<file path="src/rtl/instruction_loader.sv">
// instruction_loader: streams received bytes into the byte-wide instruction
// memory after a start command, assembling 32-bit words MSB first, and ends
// the load on HALT (done) or when memory fills without HALT (error).
module instruction_loader #(
    parameter int unsigned MEMORY_WIDTH     = 8,
    parameter int unsigned MEMORY_DEPTH     = 64,
    parameter int unsigned NB_ADDR          = 32,
    parameter int unsigned NB_INSTRUCTION   = 32,
    parameter logic [NB_INSTRUCTION-1:0] HALT_INSTRUCTION = 32'hFFFFFFFF,
    parameter int unsigned NB_COUNT         = 8
) (
    input  logic                    i_clock,
    input  logic                    i_reset,
    input  logic                    i_start,
    input  logic [MEMORY_WIDTH-1:0] i_rx_data,
    input  logic                    i_rx_valid,
    output logic                    o_rx_ready,
    output logic                    o_wr_enable,
    output logic [NB_ADDR-1:0]      o_wr_addr,
    output logic [MEMORY_WIDTH-1:0] o_wr_data,
    output logic                    o_loading,
    output logic                    o_done,
    output logic                    o_error,
    output logic [NB_COUNT-1:0]     o_instr_count
);

    localparam int unsigned BYTES_PER_INSTR = NB_INSTRUCTION / MEMORY_WIDTH;
    localparam int unsigned NB_BYTE_IDX     = $clog2(BYTES_PER_INSTR);
    // Only the older bytes of a word need storing; the newest comes straight off the bus.
    localparam int unsigned NB_SHIFT        = NB_INSTRUCTION - MEMORY_WIDTH;

    typedef enum logic [1:0] {
        ST_IDLE  = 2'd0,
        ST_LOAD  = 2'd1,
        ST_DONE  = 2'd2,
        ST_ERROR = 2'd3
    } state_t;

    state_t                    state_q;
    state_t                    state_next;
    logic [NB_ADDR-1:0]        addr_q;
    logic [NB_ADDR-1:0]        addr_next;
    logic [NB_BYTE_IDX-1:0]    byte_idx_q;
    logic [NB_BYTE_IDX-1:0]    byte_idx_next;
    logic [NB_SHIFT-1:0]       word_q;
    logic [NB_SHIFT-1:0]       word_next;
    logic [NB_INSTRUCTION-1:0] word_full;
    logic [NB_COUNT-1:0]       count_next;
    logic                      wr_enable_next;
    logic [NB_ADDR-1:0]        wr_addr_next;
    logic [MEMORY_WIDTH-1:0]   wr_data_next;
    logic                      rx_ready_next;
    logic                      loading_next;
    logic                      done_next;
    logic                      error_next;
    logic                      accept;

    // A byte is consumed only while the loader advertises ready.
    assign accept = i_rx_valid && o_rx_ready;

    // State, datapath and registered outputs; reset discards any pending write.
    always_ff @(posedge i_clock) begin
        if (i_reset) begin
            state_q       <= ST_IDLE;
            addr_q        <= '0;
            byte_idx_q    <= '0;
            word_q        <= '0;
            o_instr_count <= '0;
            o_wr_enable   <= 1'b0;
            o_wr_addr     <= '0;
            o_wr_data     <= '0;
            o_rx_ready    <= 1'b0;
            o_loading     <= 1'b0;
            o_done        <= 1'b0;
            o_error       <= 1'b0;
        end else begin
            state_q       <= state_next;
            addr_q        <= addr_next;
            byte_idx_q    <= byte_idx_next;
            word_q        <= word_next;
            o_instr_count <= count_next;
            o_wr_enable   <= wr_enable_next;
            o_wr_addr     <= wr_addr_next;
            o_wr_data     <= wr_data_next;
            o_rx_ready    <= rx_ready_next;
            o_loading     <= loading_next;
            o_done        <= done_next;
            o_error       <= error_next;
        end
    end

    // Next-state, byte assembly and termination decision.
    always_comb begin
        state_next     = state_q;
        addr_next      = addr_q;
        byte_idx_next  = byte_idx_q;
        word_next      = word_q;
        count_next     = o_instr_count;
        wr_enable_next = 1'b0;
        wr_addr_next   = o_wr_addr;
        wr_data_next   = o_wr_data;
        word_full      = {word_q, i_rx_data};

        case (state_q)
            ST_LOAD: begin
                if (accept) begin
                    wr_enable_next = 1'b1;
                    wr_addr_next   = addr_q;
                    wr_data_next   = i_rx_data;
                    addr_next      = addr_q + NB_ADDR'(1);
                    word_next      = word_full[NB_SHIFT-1:0];
                    byte_idx_next  = byte_idx_q + NB_BYTE_IDX'(1);
                    if (byte_idx_q == NB_BYTE_IDX'(BYTES_PER_INSTR - 1)) begin
                        if (o_instr_count != '1) begin
                            count_next = o_instr_count + NB_COUNT'(1);
                        end
                        if (word_full == HALT_INSTRUCTION) begin
                            state_next = ST_DONE;
                        end else if (addr_q == NB_ADDR'(MEMORY_DEPTH - 1)) begin
                            state_next = ST_ERROR;
                        end
                    end
                end
            end
            default: begin
                // IDLE, DONE and ERROR all restart the same way; memory is not cleared.
                if (i_start) begin
                    state_next    = ST_LOAD;
                    addr_next     = '0;
                    byte_idx_next = '0;
                    word_next     = '0;
                    count_next    = '0;
                end
            end
        endcase

        rx_ready_next = (state_next == ST_LOAD);
        loading_next  = (state_next == ST_LOAD);
        done_next     = (state_next == ST_DONE);
        error_next    = (state_next == ST_ERROR);
    end

endmodule
</file>
<file path="config.mk">
export PLATFORM = asap7
export DESIGN_NAME = instruction_loader
export DESIGN_NICKNAME = d
export VERILOG_FILES = /design/src/rtl/instruction_loader.sv
export SDC_FILE = /design/constraint.sdc
export NUM_CORES = 1
export LEC_CHECK = 0
export BUFFER_PORTS_ARGS = -buffer_cell BUFx4_ASAP7_75t_R
export CELL_PAD_IN_SITES_DETAIL_PLACEMENT = 1
export CELL_PAD_IN_SITES_GLOBAL_PLACEMENT = 1
export CORE_MARGIN = 0.5
export CORE_UTILIZATION = 29
export CORNER = BC
export DETAILED_ROUTE_END_ITERATION = 8
export HOLD_SLACK_MARGIN = 12.0
export PLACE_DENSITY_LB_ADDON = 0.3
export SYNTH_ARGS = -nofsm -noshare
export SYNTH_HDL_FRONTEND = slang
export SYNTH_SLANG_ARGS = --single-unit
</file>
<file path="constraint.sdc">
# times in ps, capacitances in fF
create_clock -name i_clock -period 286 [get_ports i_clock]
set_input_delay 85.8 -clock i_clock [delete_from_list [all_inputs] [get_ports i_clock]]
set_output_delay 85.8 -clock i_clock [all_outputs]
set_load 2 [all_outputs]
</file>
# [Yosys cells after proc, flatten, opt, wreduce, memory -nomap -nowiden]
# Index checks and enable logic that the tools add are counted.
[word_totals] reg_bits=112 latchBits=0 ramBits=0 rom_bits=0 inputBits=12 output_inout_bits=53 word_cells=53 mem_count=0
[op_classes] add_sub_neg=3 mul=0 div=0 n_lt_le_gt_ge=0 n_eq_ne=11 shifts=0 muxes=21 bitwise=1 n_reduce_logical=6
[op_table] op="$mux 32" n=3
[op_table] op="$mux 24" n=3
[op_table] op="$mux 8" n=5
[op_table] op="$add 32x1->32 const B" n=1
[op_table] op="$eq 32x32->1 const B" n=1
[op_table] op="$eq 32x6->1 const B" n=1
[op_table] op="$mux 2" n=9
[op_table] op="$add 8x1->8 const B" n=1
[op_table] op="$ne 8x8->1 const B" n=1
[op_table] op="$eq 2x2->1 const B" n=3
[op_table] op="$ne 2x2->1 const B" n=3
[op_table] op="$eq 2x1->1 const B" n=2
[op_table] op="$reduce_and 2->1" n=2
[op_table] op="$reduce_and 4->1" n=1
[op_table] op="$add 2x1->2 const B" n=1
[op_table] op="$reduce_bool 2->1" n=1
[op_table] op="$reduce_or 2->1" n=1
[op_table] op="$logic_and 1x1->1" n=1
[op_table] op="$mux 1" n=1
[op_table] op="$not 1->1" n=1

# [Logic depth before layout (Yosys ltp)]
# Gate-level depths: netlist (run 1).
[depth] depth_word=7 mapped_depth=7 depth_no_buf=6

# [Worst setup path before layout (run 1)]
# OpenSTA, ideal clock, no wires.
[synth_timing] path_kind="input-to-reg" startpoint="input i_rx_valid" endpoint="register addr_q[24]" setup_ps=15.0 arrival_ps=226.6 required_time_ps=271.0 path_slack_ps=44.3 cell_stages=7 n_path_buf=2 cell_sequence="INVx1 -> OR4x1 -> BUFx2 -> BUFx2 -> NAND2x1 -> AND5x1 -> AO21x2"
[synth_via] elab_chain_len=3
[synth_rtl] item="start: declaration" line_no="16" rtl="input logic i_rx_valid,"
[synth_rtl] item="$logic_and 1x1->1" line_no="59" rtl="assign accept = i_rx_valid && o_rx_ready;"
[synth_rtl] item="$ne 2x2->1 (no source line)"
[synth_rtl] item="$reduce_and 2->1 (no source line)"
[synth_rtl] item="end signal: assignment" line_no="78" rtl="addr_q <= addr_next;"
[synth_rtl] item="end: declaration" line_no="41" rtl="logic [NB_ADDR-1:0] addr_q;"
# No other way between the ends.
# A chain may end at the register's enable or synchronous reset.

# [Worst setup path in the final report (run 1)]
[layout_timing] startpoint="register addr_q[5]" endpoint="register addr_q[29]"
[layout_via] elab_chain_len=3
[layout_rtl] item="$add 32x1->32" line_no="110" rtl="addr_next = addr_q + NB_ADDR'(1);"
[layout_rtl] item="$mux 32" line_no="106" rtl="if (accept) begin"
[layout_rtl] item="$mux 32" line_no="104" rtl="case (state_q)"
# No other way between the ends. The select of a mux whose other input is x is not followed.

==> flow_metrics.py, run 1 <==
metrics = {
    "power": {
        "power.total_uw": 1040,
        "p_leak_uw": 0.0531,
        "cellPowerDensity_mw_per_mm2": 12300,
        "vdd_drop_max_uv": 2850,
    },
    "clock_tree": {
        "cts_buffer_depth": 2,
        "htreeDepth": 3,
        "clock-sinks": 112,
        "post_cts_resized": 0,
        "cts_root_buf": "BUFx4",
        "clock_latency_ps": 53,
        "path_clk_slew_ps": 25,
        "postCtsSetupBuffers": 0,
        "cts_tree": "done",
        "ctsHoldBuffers": 0,
        "numCtsBuffers": 9,
    },
    "timing": {
        "worstMarginPinSlew_ps": 91.8,
        "hold_viol": 0,
        "fin_tns_setup_ps": 0,
        "max_slew_margin_pct": 71.3,
        "setup_violations": 0,
        "period_share_pct": 85.1,
        "finClkSkew_ps": 5.15,
        "grt_setup_unrepaired": "false",
        "fmax_ghz": 4.11,
        "drv_slew": 0,
        "period_minus_slack_ps": 243,
    },
    "global_routing": {
        "overflow": 0,
        "grt_max_degree": 36,
        "globalRouteTotalUtil_pct": 6.98,
        "grt_pass1_vias": 5305,
        "grt_pass1_wl_um": 2590,
    },
    "setup_path": {
        "startpoint_type": "flip-flop",
        "cp_slowest_cell": "OR5x1",
        "crit_required_ps": 330,
        "worstPathCellList": "OR3x2, OR5x1, NOR3x2, AND5x1, AO21x2",
        "critPathKind": "flip-flop to flip-flop",
        "crit_path_end_kind": "flip-flop",
        "rrSetupSlack_ps": 43,
        "crit_fanout": 12,
        "cpPeakStageDelay_ps": 60,
        "worstPathArrival_ps": 288,
    },
    "cells_and_area": {
        "fin_nets": 638,
        "syn2layout_area_growth_pct": 14.4,
        "utilization_pct": 34.0,
        "layout.cells.non_filler": 747,
        "multi_input_area_um2": 34.4,
        "num_antenna_cells": 0,
        "fillers": 1387,
        "drive_gt1_share_pct": 30.1,
        "seq_area_um2": 32.7,
    },
    "synth": {
        "ys_warn_count": 1,
        "syn_nets": 581,
        "syn_area_um2": 73.8,
        "yosysUniqueCellTypes": 31,
        "ys_ff_latch": 112,
        "synthCells": 569,
        "ys_seq_area_share_pct": 44.2,
        "syn-mean-instance-area_um2": 0.130,
    },
    "min_path": {
        "hp-class": "flip-flop to flip-flop",
    },
    "route": {
        "first_pass_iters": 3,
        "routed_wl_um": 1600,
        "drcViolationCount": 0,
        "vias": 5300,
        "ant_nets": 0,
        "drt_iter0_markers": 178,
        "post_drt_wl_per_cell_um": 2.14,
        "viasPerCell": 7.10,
    },
    "floorplan": {
        "start_util_pct": 29.7,
        "row_count": 58,
        "die_w_um": 17.0,
        "fp.coreArea_um2": 249,
        "ios": 65,
        "die_h_um": 17.0,
        "dieArea_um2": 288,
    },
    "placed_design": {
        "gp_congestion": 0.527,
        "dpl.cell_count": 731,
        "hpwl_um": 1170,
        "port_buffers": 64,
    },
    "run": {
        "max_cap_violations": 0,
    },
    "status": {
        "status": "complete, no violations",
    },
}
## per-layer routing
metal	vias to the layer above	wire, um	global-route usage, %
M7	-	0	0
M6	0	0	0
M5	0	42	1.92
M4	55	99	1.91
M3	237	798	14.0
M2	2910	658	16.2
M1	2098	-	-
## critical path: cells and delay by family (launching register included)
family / cells / cell delay (ps)
flops: 1 / 49
compound gates: 1 / 17
simple gates: 4 / 164
## cell usage in the layout (no fill, tap or decap), drive strengths merged, types with 14 or more instances in the layout
master	n
OR3	34
DFFHQN	112
OAI22	20
INV	100
OA211	47
OR4	14
NAND2	49
OA21	14
NOR2	15
AND3	21
AO21	22
BUF	92
## per-stage QoR
stage               setup WS [ps]  area (um^2)  hold WS, ps
floorplan                    44.3         73.8         34.0
CTS                          46.6         84.5         36.1
global placement             20.6         82.7         35.0
detailed placement           17.6         82.7         34.8
finish                       42.5         84.5         35.9
global route                 38.1         84.5         37.1
## synthesized netlist by cell type (all sizes together)
cell type    n  area [um^2]
OA21        14         1.43
XNOR2        2        0.321
BUF         34         2.64
OR5         11         1.28
NAND2       49         4.29
OAI22       20         2.92
OA31         1        0.219
AOI21        6        0.700
AOI221       1        0.204
AO21        22         2.01
AND5         9         1.05
OR3         34         3.00
AND3        21         1.84
NOR3         2        0.452
OR2         11        0.962
DFFHQN     112         32.7
AO32        11         1.28
OR4         14         1.43
INV         96         4.20
OAI21       10         1.17
AND4        12         1.22
AOI211       4        0.700
OA211       47         5.48
AND2         9        0.787
NOR2        15         1.31
AOI22        2        0.292
## area by class of cell
class / count / share of cell area, %
Clock inverter: 4 / 0.518
Sequential cell: 112 / 38.7
Tap cell: 116 / 4.00
Timing Repair Buffer: 80 / 9.59
Multi-Input combinational cell: 327 / 40.7
Clock buffer: 12 / 1.59
Inverter: 96 / 4.97
## path summary, 6_finish.rpt
| path | startpoint | end | depth (start not counted) |
|---|---|---|---|
| min | word_q[19]$_SDFFE_PP0P_ | word_q[19]$_SDFFE_PP0P_ | 1 |
| max reg2reg | addr_q[5]$_SDFFE_PP0P_ | addr_q[29]$_SDFFE_PP0P_ | 5 |
| max | addr_q[5]$_SDFFE_PP0P_ | addr_q[29]$_SDFFE_PP0P_ | 5 |
| min reg2reg | word_q[19]$_SDFFE_PP0P_ | word_q[19]$_SDFFE_PP0P_ | 1 |
## power by group
part / internal, uW / total, uW / switching, uW
logic: 42.4 / 94.8 / 52.4
registers: 600 / 606 / 6.29
clock network: 125 / 337 / 211
## state kept, by name, indices dropped and copies added (netlist names)
signal / count
addr_q: 32
o_wr_addr: 32
word_q: 24
o_instr_count: 8
o_wr_data: 8
byte_idx_q: 2
state_q: 2
o_done: 1
o_error: 1
o_loading: 1
o_wr_enable: 1
## cell families (layout without fill, tap and decap cells)
logic type             after synthesis  count (layout)  share of synthesized area, %
flip-flops                         112             112                          44.2
AND/OR/NAND/NOR                    187             187                          23.9
buffers and inverters              130             192                          9.26
XOR/XNOR                             2               2                         0.434
AO/OA/AOI/OAI                      138             138                          22.2
(Power assumes the default switching activity.)
==> run 2: changes to the inputs <==
--- a/config.mk
+++ b/config.mk
@@ -9,7 +9,7 @@
 export CELL_PAD_IN_SITES_DETAIL_PLACEMENT = 1
 export CELL_PAD_IN_SITES_GLOBAL_PLACEMENT = 1
 export CORE_MARGIN = 0.5
-export CORE_UTILIZATION = 29
+export CORE_UTILIZATION = 35
 export CORNER = BC
 export DETAILED_ROUTE_END_ITERATION = 8
 export HOLD_SLACK_MARGIN = 12.0
==> constraint.sdc (replaced) <==
# times in ps, capacitances in fF
create_clock -name i_clock -period 286 [get_ports i_clock]
set_input_delay 28.6 -clock i_clock [delete_from_list [all_inputs] [get_ports i_clock]]
set_output_delay 28.6 -clock i_clock [all_outputs]
set_load 2 [all_outputs]
==> flow_metrics.py, run 2 (synthesis results as in run 1) <==
metrics = {
    "status": {
        "status": "complete, no violations",
    },
    "global_routing": {
        "overflow": 0,
        "grt_pass1_vias": 5342,
        "grt_pass1_wl_um": 2590,
        "grt_max_degree": 42,
        "globalRouteTotalUtil_pct": 8.23,
    },
    "cells_and_area": {
        "top_regs": "addr_q (32), o_wr_addr (32), word_q (24)",
        "drive_gt1_share_pct": 31.8,
        "final_common_cell": "DFFHQNx1",
        "layout.cells.non_filler": 753,
        "num_antenna_cells": 0,
        "fillers": 1274,
        "post-route-cell-area_um2": 86.5,
        "syn2layout_area_growth_pct": 17.2,
        "fin_nets": 655,
        "layout_common_cells": "DFFHQNx1, INVx1, BUFx4, NAND2x1, OA211x2",
    },
    "timing": {
        "finalWorstSetupSlack_ps": 48.3,
        "hold_viol": 0,
        "max_slew_margin_pct": 71.4,
        "grt_setup_unrepaired": "false",
        "worstMarginPinSlew_ps": 91.6,
        "fin_tns_setup_ps": 0,
        "finClkSkew_ps": 3.88,
        "drv_slew": 0,
        "setup_violations": 0,
        "fmax_ghz": 4.21,
        "period_share_pct": 83.1,
        "period_minus_slack_ps": 238,
    },
    "placed_design": {
        "gp_congestion": 0.521,
        "hpwl_um": 1110,
        "port_buffers": 64,
        "dpl.cell_count": 717,
        "preCtsSetupSlack_ps": 49.2,
        "dpl_cell_area_um2": 82.0,
    },
    "route": {
        "drt_iter0_markers": 135,
        "ant_nets": 0,
        "viasPerCell": 7.16,
        "routed_wl_um": 1600,
        "drcViolationCount": 0,
        "vias": 5390,
        "post_drt_wl_per_cell_um": 2.13,
        "first_pass_iters": 2,
    },
    "run": {
        "max_cap_violations": 0,
    },
    "clock_tree": {
        "postCtsSetupBuffers": 0,
        "cts_buffer_depth": 2,
        "path_clk_slew_ps": 24,
        "clock_latency_ps": 51,
        "htreeDepth": 3,
        "cts_tree": "done",
        "post_cts_resized": 0,
        "clock-sinks": 112,
        "ctsHoldBuffers": 20,
        "cts_root_buf": "BUFx4",
        "numCtsBuffers": 9,
    },
    "floorplan": {
        "die_h_um": 15.5,
        "ios": 65,
        "dieArea_um2": 241,
        "row_count": 53,
        "fp.coreArea_um2": 207,
        "die_w_um": 15.5,
        "start_util_pct": 35.7,
    },
    "power": {
        "p_int_uw": 934,
        "p_leak_uw": 0.0550,
        "p_seq_share_pct": 50.7,
        "p_sw_uw": 261,
        "clkPwrFrac_pct": 41.0,
        "p_sw_share_pct": 21.8,
        "vdd_drop_max_uv": 4010,
        "pwr-share-comb_pct": 8.3,
        "cellPowerDensity_mw_per_mm2": 13800,
    },
    "min_path": {
        "hp-class": "input port to flip-flop",
    },
    "setup_path": {
        "crit_fanout": 12,
        "crit_path_end_kind": "flip-flop",
        "critPathKind": "flip-flop to flip-flop",
        "crit_required_ps": 330,
        "worstPathArrival_ps": 281,
        "startpoint_type": "flip-flop",
    },
}
-- run 2: worst max-delay path: stages, from the launching register on --
cell	delay [ps]
DFFHQNx1	49
OR3x2	36
OR5x1	60
NOR3x2	31
AND5x1	35
AO21x2	16
-- run 2: per-stage QoR --
step | hold slack [ps] | util, % | power [uW]
after CTS | 12.2 | 41.7 | 1200
after floorplan | 31.2 | - | 694
final | 14.9 | 41.8 | 1190
after global routing | 12.0 | 41.8 | 1220
after global placement | 34.8 | 39.6 | 722
after detailed placement | 35.1 | 39.6 | 723
-- run 2: path summary, 6_finish.rpt --
kind / depth (start not counted) / to / from / slack (ps)
worst max-delay path: 5 / addr_q[27]$_SDFFE_PP0P_ / addr_q[5]$_SDFFE_PP0P_ / 48
worst min-delay path: 3 / o_wr_data[5]$_SDFFE_PP0P_ / i_rx_data[5] / 15
worst max register to register: 5 / addr_q[27]$_SDFFE_PP0P_ / addr_q[5]$_SDFFE_PP0P_ / 48
worst min register to register: 1 / word_q[16]$_SDFFE_PP0P_ / word_q[16]$_SDFFE_PP0P_ / 36
-- run 2: cell type report --
type | instances | area (um^2) | share of cell area, %
clock buffer | 15 | 2.97 | 3.44
tap | 106 | 3.09 | 3.57
inverter | 96 | 4.20 | 4.85
sequential | 112 | 32.7 | 37.7
timing repair buffer | 97 | 9.23 | 10.7
multi-input combinational | 327 | 34.4 | 39.7
-- run 2: layer usage --
layer | vias to the layer above | share of wire [%] | track usage (%) | routed length [um]
M1 | 2131 | - | - | -
M2 | 2985 | 41 | 18.9 | 661
M3 | 222 | 51 | 17.0 | 813
M4 | 52 | 5.7 | 1.98 | 92
M5 | 0 | 2.4 | 2.12 | 38
M6 | 0 | 0 | 0 | 0
M7 | - | 0 | 0 | 0
-- run 2: power by group through the flow --
stage,Clock (uW),Combinational [uW],Sequential (uW)
after floorplan,0,65.2,629
after global placement,0,92.6,630
after detailed placement,0,93.3,630
after CTS,497,99.7,606
after global routing,511,104,606
final,490,99.4,606
